$ cat config.mk
export PLATFORM = ihp-sg13g2
export DESIGN_NAME = dpram_fifo_ctrl
export DESIGN_NICKNAME = d
export VERILOG_FILES = /design/src/rtl/dpram_fifo_ctrl.sv
export SDC_FILE = /design/constraint.sdc
export NUM_CORES = 1
export LEC_CHECK = 0
export BUFFER_PORTS_ARGS = -buffer_cell sg13g2_buf_1
export CORE_MARGIN = 20
export CORE_UTILIZATION = 49
export CTS_CLUSTER_DIAMETER = 30
export DETAILED_ROUTE_END_ITERATION = 8
export PLACE_DENSITY = 0.86
export SLEW_MARGIN = 20
export SYNTH_ARGS = -nofsm -noshare
export SYNTH_HDL_FRONTEND = slang
export SYNTH_SLANG_ARGS = --single-unit
export TNS_END_PERCENT = 50
$ cat constraint.sdc
create_clock -name clk -period 3.45 [get_ports clk]
set_input_delay 0.1725 -clock clk [delete_from_list [all_inputs] [get_ports clk]]
set_output_delay 0.1725 -clock clk [all_outputs]
set_load 0.05 [all_outputs]
$ cat src/rtl/dpram_fifo_ctrl.sv
`default_nettype none
// ============================================================================
// Module      : dpram_fifo_ctrl
// Description : Single-clock FIFO controller that sequences a dual-port SRAM
//               macro with a 1-cycle registered read port.
// Revision    : 1.0 - initial release
// ============================================================================
module dpram_fifo_ctrl #(
    parameter int AW         = 10,
    parameter int DW         = 32,
    parameter int AFULL_LVL  = 1020,
    parameter int AEMPTY_LVL = 4
) (
    input  logic          clk,
    input  logic          rst,
    input  logic          clear,
    input  logic          push,
    input  logic [DW-1:0] push_data,
    input  logic          pop,
    output logic [DW-1:0] pop_data,
    output logic          pop_valid,
    output logic          full,
    output logic          empty,
    output logic          almost_full,
    output logic          almost_empty,
    output logic [AW:0]   count,
    output logic          overflow,
    output logic          underflow,
    output logic          mem_wen,
    output logic [AW-1:0] mem_waddr,
    output logic [DW-1:0] mem_wdata,
    output logic          mem_ren,
    output logic [AW-1:0] mem_raddr,
    input  logic [DW-1:0] mem_rdata
);

    localparam logic [AW:0]   c_depth  = {1'b1, {AW{1'b0}}};
    localparam logic [AW:0]   c_one    = {{AW{1'b0}}, 1'b1};
    localparam logic [AW-1:0] c_ptr1   = {{(AW-1){1'b0}}, 1'b1};
    localparam logic [AW:0]   c_afull  = (AW+1)'(AFULL_LVL);
    localparam logic [AW:0]   c_aempty = (AW+1)'(AEMPTY_LVL);

    logic [AW-1:0] r_wptr;
    logic [AW-1:0] r_rptr;
    logic [AW:0]   r_count;
    logic          r_full;
    logic          r_empty;
    logic          r_afull;
    logic          r_aempty;
    logic          r_pop_valid;
    logic          r_overflow;
    logic          r_underflow;

    logic          w_hold;
    logic          w_push_ok;
    logic          w_pop_ok;
    logic [AW-1:0] w_wptr_nxt;
    logic [AW-1:0] w_rptr_nxt;
    logic [AW:0]   w_count_nxt;

    // Acceptance is decided from start-of-cycle flags; nothing is accepted in a flush cycle.
    assign w_hold    = rst | clear;
    assign w_push_ok = push & ~r_full  & ~w_hold;
    assign w_pop_ok  = pop  & ~r_empty & ~w_hold;

    always_comb begin
        w_wptr_nxt  = w_push_ok ? r_wptr + c_ptr1 : r_wptr;
        w_rptr_nxt  = w_pop_ok  ? r_rptr + c_ptr1 : r_rptr;
        w_count_nxt = r_count;
        case ({w_push_ok, w_pop_ok})
            2'b10:   w_count_nxt = r_count + c_one;
            2'b01:   w_count_nxt = r_count - c_one;
            default: w_count_nxt = r_count;
        endcase
        if (clear) begin
            w_wptr_nxt  = '0;
            w_rptr_nxt  = '0;
            w_count_nxt = '0;
        end
    end

    always_ff @(posedge clk) begin
        if (rst) begin
            r_wptr      <= '0;
            r_rptr      <= '0;
            r_count     <= '0;
            r_full      <= 1'b0;
            r_empty     <= 1'b1;
            r_afull     <= 1'b0;
            r_aempty    <= 1'b1;
            r_pop_valid <= 1'b0;
            r_overflow  <= 1'b0;
            r_underflow <= 1'b0;
        end else begin
            r_wptr      <= w_wptr_nxt;
            r_rptr      <= w_rptr_nxt;
            r_count     <= w_count_nxt;
            r_full      <= (w_count_nxt == c_depth);
            r_empty     <= (w_count_nxt == '0);
            r_afull     <= (w_count_nxt >= c_afull);
            r_aempty    <= (w_count_nxt <= c_aempty);
            r_pop_valid <= w_pop_ok;
            // Sticky error flags survive clear; only rst drops them.
            if (push && r_full && !clear) begin
                r_overflow <= 1'b1;
            end
            if (pop && r_empty && !clear) begin
                r_underflow <= 1'b1;
            end
        end
    end

    assign mem_wen      = w_push_ok;
    assign mem_waddr    = r_wptr;
    assign mem_wdata    = push_data;
    assign mem_ren      = w_pop_ok;
    assign mem_raddr    = r_rptr;

    assign pop_data     = mem_rdata;
    assign pop_valid    = r_pop_valid;
    assign count        = r_count;
    assign full         = r_full;
    assign empty        = r_empty;
    assign almost_full  = r_afull;
    assign almost_empty = r_aempty;
    assign overflow     = r_overflow;
    assign underflow    = r_underflow;

endmodule
`default_nettype wire

# After elaboration in Yosys (flattened, before gate mapping)
# Index checks and enable logic that the tools add are counted.
dict set report totals {
  output_inout_bits 104
  rom_bits 0
  latch_bits 0
  mem_bits_rw 0
  n_memories 0
  word_cells 36
  regBits 38
}
dict set report classes {
  n_div 0
  mul 0
  shift 0
  bitwise 8
  n_mux 2
  reduce_logical 7
  eq_ne 3
  n_addsub 4
  order_cmp 2
}
# cell n
set ops {}
lappend ops {{11-bit case mux with 2 select lines} 1}
lappend ops {{10-bit by 1-bit adder with 10-bit output, second input constant} 2}
lappend ops {{11-bit by 1-bit adder with 11-bit output, second input constant} 1}
lappend ops {{11-bit equality test, second input constant} 1}
lappend ops {{11-bit by 10-bit >= comparator with 1-bit output, second input constant} 1}
lappend ops {{11-bit by 3-bit less-or-equal comparator with 1-bit output, second input constant} 1}
lappend ops {{11-bit zero test} 1}
lappend ops {{11-bit 2-to-1 mux} 1}
lappend ops {{11-bit by 1-bit subtractor with 11-bit output, second input constant} 1}
lappend ops {{1-bit bitwise AND} 4}
lappend ops {{1-bit logical AND} 4}
lappend ops {{1-bit NOT} 3}
lappend ops {{2-bit by 1-bit equality test with 1-bit output, second input constant} 1}
lappend ops {{2-bit equality test, second input constant} 1}
lappend ops {{2-bit OR reduction} 1}
lappend ops {{1-bit zero test} 1}
lappend ops {{1-bit bitwise OR} 1}

# Depth between registers and ports, before layout
dict set report logic_depth {
  word_depth 7
  mapped_depth 8
}

# Least setup slack after synthesis
# Ideal clock, no wire load.
dict set report synth_timing {
  path_kind {register to register}
  from {register r_count[0] (netlist: count[0])}
  to {register r_afull (netlist: almost_full)}
  setup_time_ps 117
  synth_period_minus_slack_ps 1675
  slack_ps 1775
  path_stages_with_launch 9
  arrival_ps 1557
  n_path_buf 1
  path_cell_list {dfrbpq_1 -> buf_16 -> and4_2 -> nand4_1 -> nor4_2 -> o21ai_1 -> mux2_2 -> nor4_2 -> a21o_1}
}
dict set report synth_via {
  elab_chain_cells 4
}
# item line
set synth_lines {}
lappend synth_lines {{start, declared} 45} ;# logic [AW:0] r_count;
lappend synth_lines {{start signal, assigned} 97} ;# r_count <= w_count_nxt;
lappend synth_lines {{11-bit by 1-bit subtractor with 11-bit output / 11-bit by 1-bit adder with 11-bit output (equally long branches)} {72, 71}}
lappend synth_lines {{11-bit case mux with 2 select lines *} 70} ;# case ({w_push_ok, w_pop_ok})
lappend synth_lines {{11-bit 2-to-1 mux *} 75} ;# if (clear) begin
lappend synth_lines {{11-bit by 10-bit >= comparator with 1-bit output *} 100} ;# r_afull <= (w_count_nxt >= c_afull);
lappend synth_lines {{end signal, assigned} 100}
lappend synth_lines {{end, declared} 48} ;# logic r_afull;
# Every way passes the cells marked *; elsewhere a longest branch is shown, timed or not.
# A chain may end at the register's enable or synchronous reset.

# Worst setup path after layout
dict set report layout_timing {
  from {register r_count[1] (netlist: count[1])}
  to {register r_empty (netlist: empty)}
}
dict set report layout_via {
  elab_chain_cells 4
}
# item line
set layout_lines {}
lappend layout_lines {{11-bit by 1-bit subtractor with 11-bit output / 11-bit by 1-bit adder with 11-bit output (equally long branches)} {72, 71}}
lappend layout_lines {{11-bit case mux with 2 select lines *} 70}
lappend layout_lines {{11-bit 2-to-1 mux *} 75}
lappend layout_lines {{11-bit zero test *} 99} ;# r_empty <= (w_count_nxt == '0);
lappend layout_lines {{end signal, assigned} 99}
lappend layout_lines {{end, declared} 47} ;# logic r_empty;
# Marks and branches as above.

==> summary.txt <==
Run status
  – Outcome: finished, final reports clean

Yosys
  – Register area share after synthesis: 0.4240
  – Mapped Area: 4391 um^2
  – Syn Area/Cell: 14.59 um^2
  – Synth top area cells: dfrbpq_1 (42%), buf_1 (11%), nor2_1 (7.1%), xnor2_1 (6.6%), xor2_1 (3.3%)
  – Netlist cell types: 37
  – Post-synthesis mux area share: 0.02149
  – Synth area leader: dfrbpq_1
  – Syn Inst Count: 301
  – Most common cell in the netlist: buf_1
  – Simple-gate share of the synthesized area: 0.2492
  – Synthesis Warnings: 1
  – Post-synthesis xor/xnor area fraction: 0.09918
  – Commonest cells in the netlist: buf_1 (66), nor2_1 (43), dfrbpq_1 (38)
  – Yosys top cell area share: 0.4240
  – Compound-Gate Fraction of Synth Area: 0.05205
  – Ys flop type: dfrbpq_1
  – Largest family of logic cells by synthesized area: simple AND/OR/NAND/NOR gates
  – Post-synthesis register bit count: 38

Global routing
  – GRT Util Overall: 0.06187
  – Pin count of the biggest net entering global routing: 9
  – First-pass GRT wire length: 12.38 mm
  – Number of global-route vias before repair: 1927
  – Initial antenna violation count: 0
  – Grt total ovfl: 0

Clock network
  – Clock Tree Buf Depth: 2
  – Hold_buf cts: 0
  – TritonCTS Sinks: 38
  – CTS tree: built
  – Root Buffer: buf_4
  – Post_cts resized: 0
  – H-tree depth: 3
  – Number of CTS-inserted buffers: 9
  – Worst-Skew Late Latency: 220 ps
  – Clock-pin slew on the worst setup and hold paths: 40 ps
  – Post-CTS Setup Inserts: 0

Floorplan
  – Tapcells: 0
  – Die Y: 134.7 um
  – Die area: 18130 um^2
  – Core area: 8535 um^2
  – Io pins: 173
  – Die X: 134.7 um
  – Initial Utilization: 0.5145
  – Std-Cell Rows: 24

STA
  – Setup Total Neg Slack: 0 ps
  – Final Max Tran Viols: 0
  – Slew @ Worst Pin: 311.9 ps
  – Max-slew headroom: 0.8756
  – Final Hold Fails: 0
  – Unrepaired setup endpoints after global routing: false
  – Pins over their fanout limit: 0
  – Tmin final: 1771 ps
  – Final clock skew: 5.832 ps
  – Hold_ws: 165.2 ps
  – Final setup viols: 0
  – Fin crit share: 0.5132
  – Fmax: 0.5648 GHz

Layout
  – Synth-to-Final Area Change: 4.256%
  – Final non-filler cell total: 330
  – Core Util, Final: 0.5364
  – Diodes inserted: 0
  – Fraction of layout cells with a size suffix above 1: 0.06061
  – Final net count: 399

Detailed routing
  – 1st-iter DRT viols: 146
  – DRC viols: 0
  – Antenna viol nets, final: 0
  – DRT Wirelength: 7.952 mm
  – Vias: 1916
  – Routed len/inst: 24.10 um
  – DR vias/cell: 5.806
  – First-pass iteration count of the detailed router: 4

Power
  – Clk pwr share: 0.238
  – Pleak: 259.0 nW
  – Pwr Density: 180.1 nW/um^2
  – Design internal power: 0.6993 mW
  – VDD IR-drop max: 1.166 mV
  – Logic pwr share: 0.040
  – Net Sw Power: 0.1250 mW
  – Switching Share: 0.1516
  – Seq pwr share: 0.722

Critical path
  – CP required: 3540 ps
  – Setup CP Type: register to register
  – Max incr delay on CP: 240 ps
  – Worst Setup End Kind: register
  – WP data arrival: 1860 ps
  – CP max stage cell: and4_2
  – Type of origin of the critical path: register
  – Buf+Inv Stages, Crit Path: 1
  – CP top delay family: simple AND/OR/NAND/NOR gates
  – R2R setup slack: 1680 ps
  – Critical Path, Cell by Cell: buf_1, and4_2, nand4_1, nor3_1, nor3_1, a221oi_1, nand4_1, o21ai_1
  – CP max FO: 6

Job
  – MaxCap Viol Count: 0

Place
  – IO Port Bufs: 44
  – Placed cells: 319
  – Post-DP HPWL: 6.420 mm
  – GP Congestion: 0.5032

Worst hold path
  – Worst hold-check path type: primary input to register
==> per-layer routing <==
| metal | vias to the layer above | wire (um) | share of wire | GRT usage |
|---|---|---|---|---|
| Metal5 | - | 0 | 0 | 0 |
| Metal4 | 0 | 391 | 0.049 | 0.008723 |
| Metal3 | 88 | 3330 | 0.42 | 0.08947 |
| Metal2 | 858 | 4230 | 0.53 | 0.1594 |
| Metal1 | 970 | - | - | - |
==> final timing paths <==
check                                           start                     to  depth (start not counted)
worst min-delay path                              rst  overflow$_SDFFE_PP0P_                          2
worst max-delay path              count[1]$_SDFF_PP0_       empty$_SDFF_PP1_                          8
worst min register to register  overflow$_SDFFE_PP0P_  overflow$_SDFFE_PP0P_                          2
worst max register to register    count[1]$_SDFF_PP0_       empty$_SDFF_PP1_                          8
==> layout by cell type (no fill, tap or decap), types with 4 or more instances in the layout <==
cell type and count:
nor4_1 4, nor2_1 43, nor3_1 7, or2_1 4
buf_4 9, buf_1 54, nand3_1 8, o21ai_1 9
a21oi_1 8, nand2_1 17, xnor2_1 20, and2_1 11
xor2_1 10, nand4_1 6, inv_1 12, dfrbpq_1 38
tiehi 38
==> area by class of cell <==
| cell class | instances | area, um^2 |
|---|---|---|
| Clock buffer | 9 | 130.6 |
| Clock inverter | 2 | 10.89 |
| Fill cell | 504 | 3957 |
| Inverter | 10 | 54.43 |
| Multi-Input combinational cell | 179 | 1853 |
| Sequential cell | 38 | 1862 |
| Tie cell | 38 | 275.8 |
| Timing Repair Buffer | 54 | 391.9 |
==> state kept, by name (all words and copies together) (netlist names) <==
register and count:
empty 1, count 11, underflow 1, mem_waddr 10
pop_valid 1, mem_raddr 10, overflow 1, full 1
almost_empty 1, almost_full 1
==> power groups by stage <==
stage / logic [mW] / clock network (mW) / registers (mW)
global route: 0.0368 / 0.216 / 0.595
detailed placement: 0.0319 / 0 / 0.603
finish: 0.0328 / 0.196 / 0.595
CTS: 0.0323 / 0.202 / 0.595
global placement: 0.0317 / 0 / 0.602
floorplan: 0.100 / 0 / 0.606
==> kinds of logic (layout without fill, tap and decap cells) <==
| group | after synthesis | count (layout) |
|---|---|---|
| xor+xnor | 30 | 30 |
| compound gates | 23 | 23 |
| other cells | 1 | 38 |
| simple gates | 121 | 121 |
| mux | 5 | 5 |
| flops | 38 | 38 |
| buf+inv | 83 | 75 |
==> stage by stage <==
step | total power [mW] | setup slack, ps | cell area [um^2]
2_1_floorplan | 0.7063 | 1775 | 4659
3_3_place_gp | 0.6340 | 1643 | 4436
3_5_place_dp | 0.6344 | 1649 | 4436
4_1_cts | 0.8290 | 1725 | 4578
5_1_grt | 0.8477 | 1530 | 4578
6_report | 0.8246 | 1679 | 4578
(Power assumes the default switching activity.)
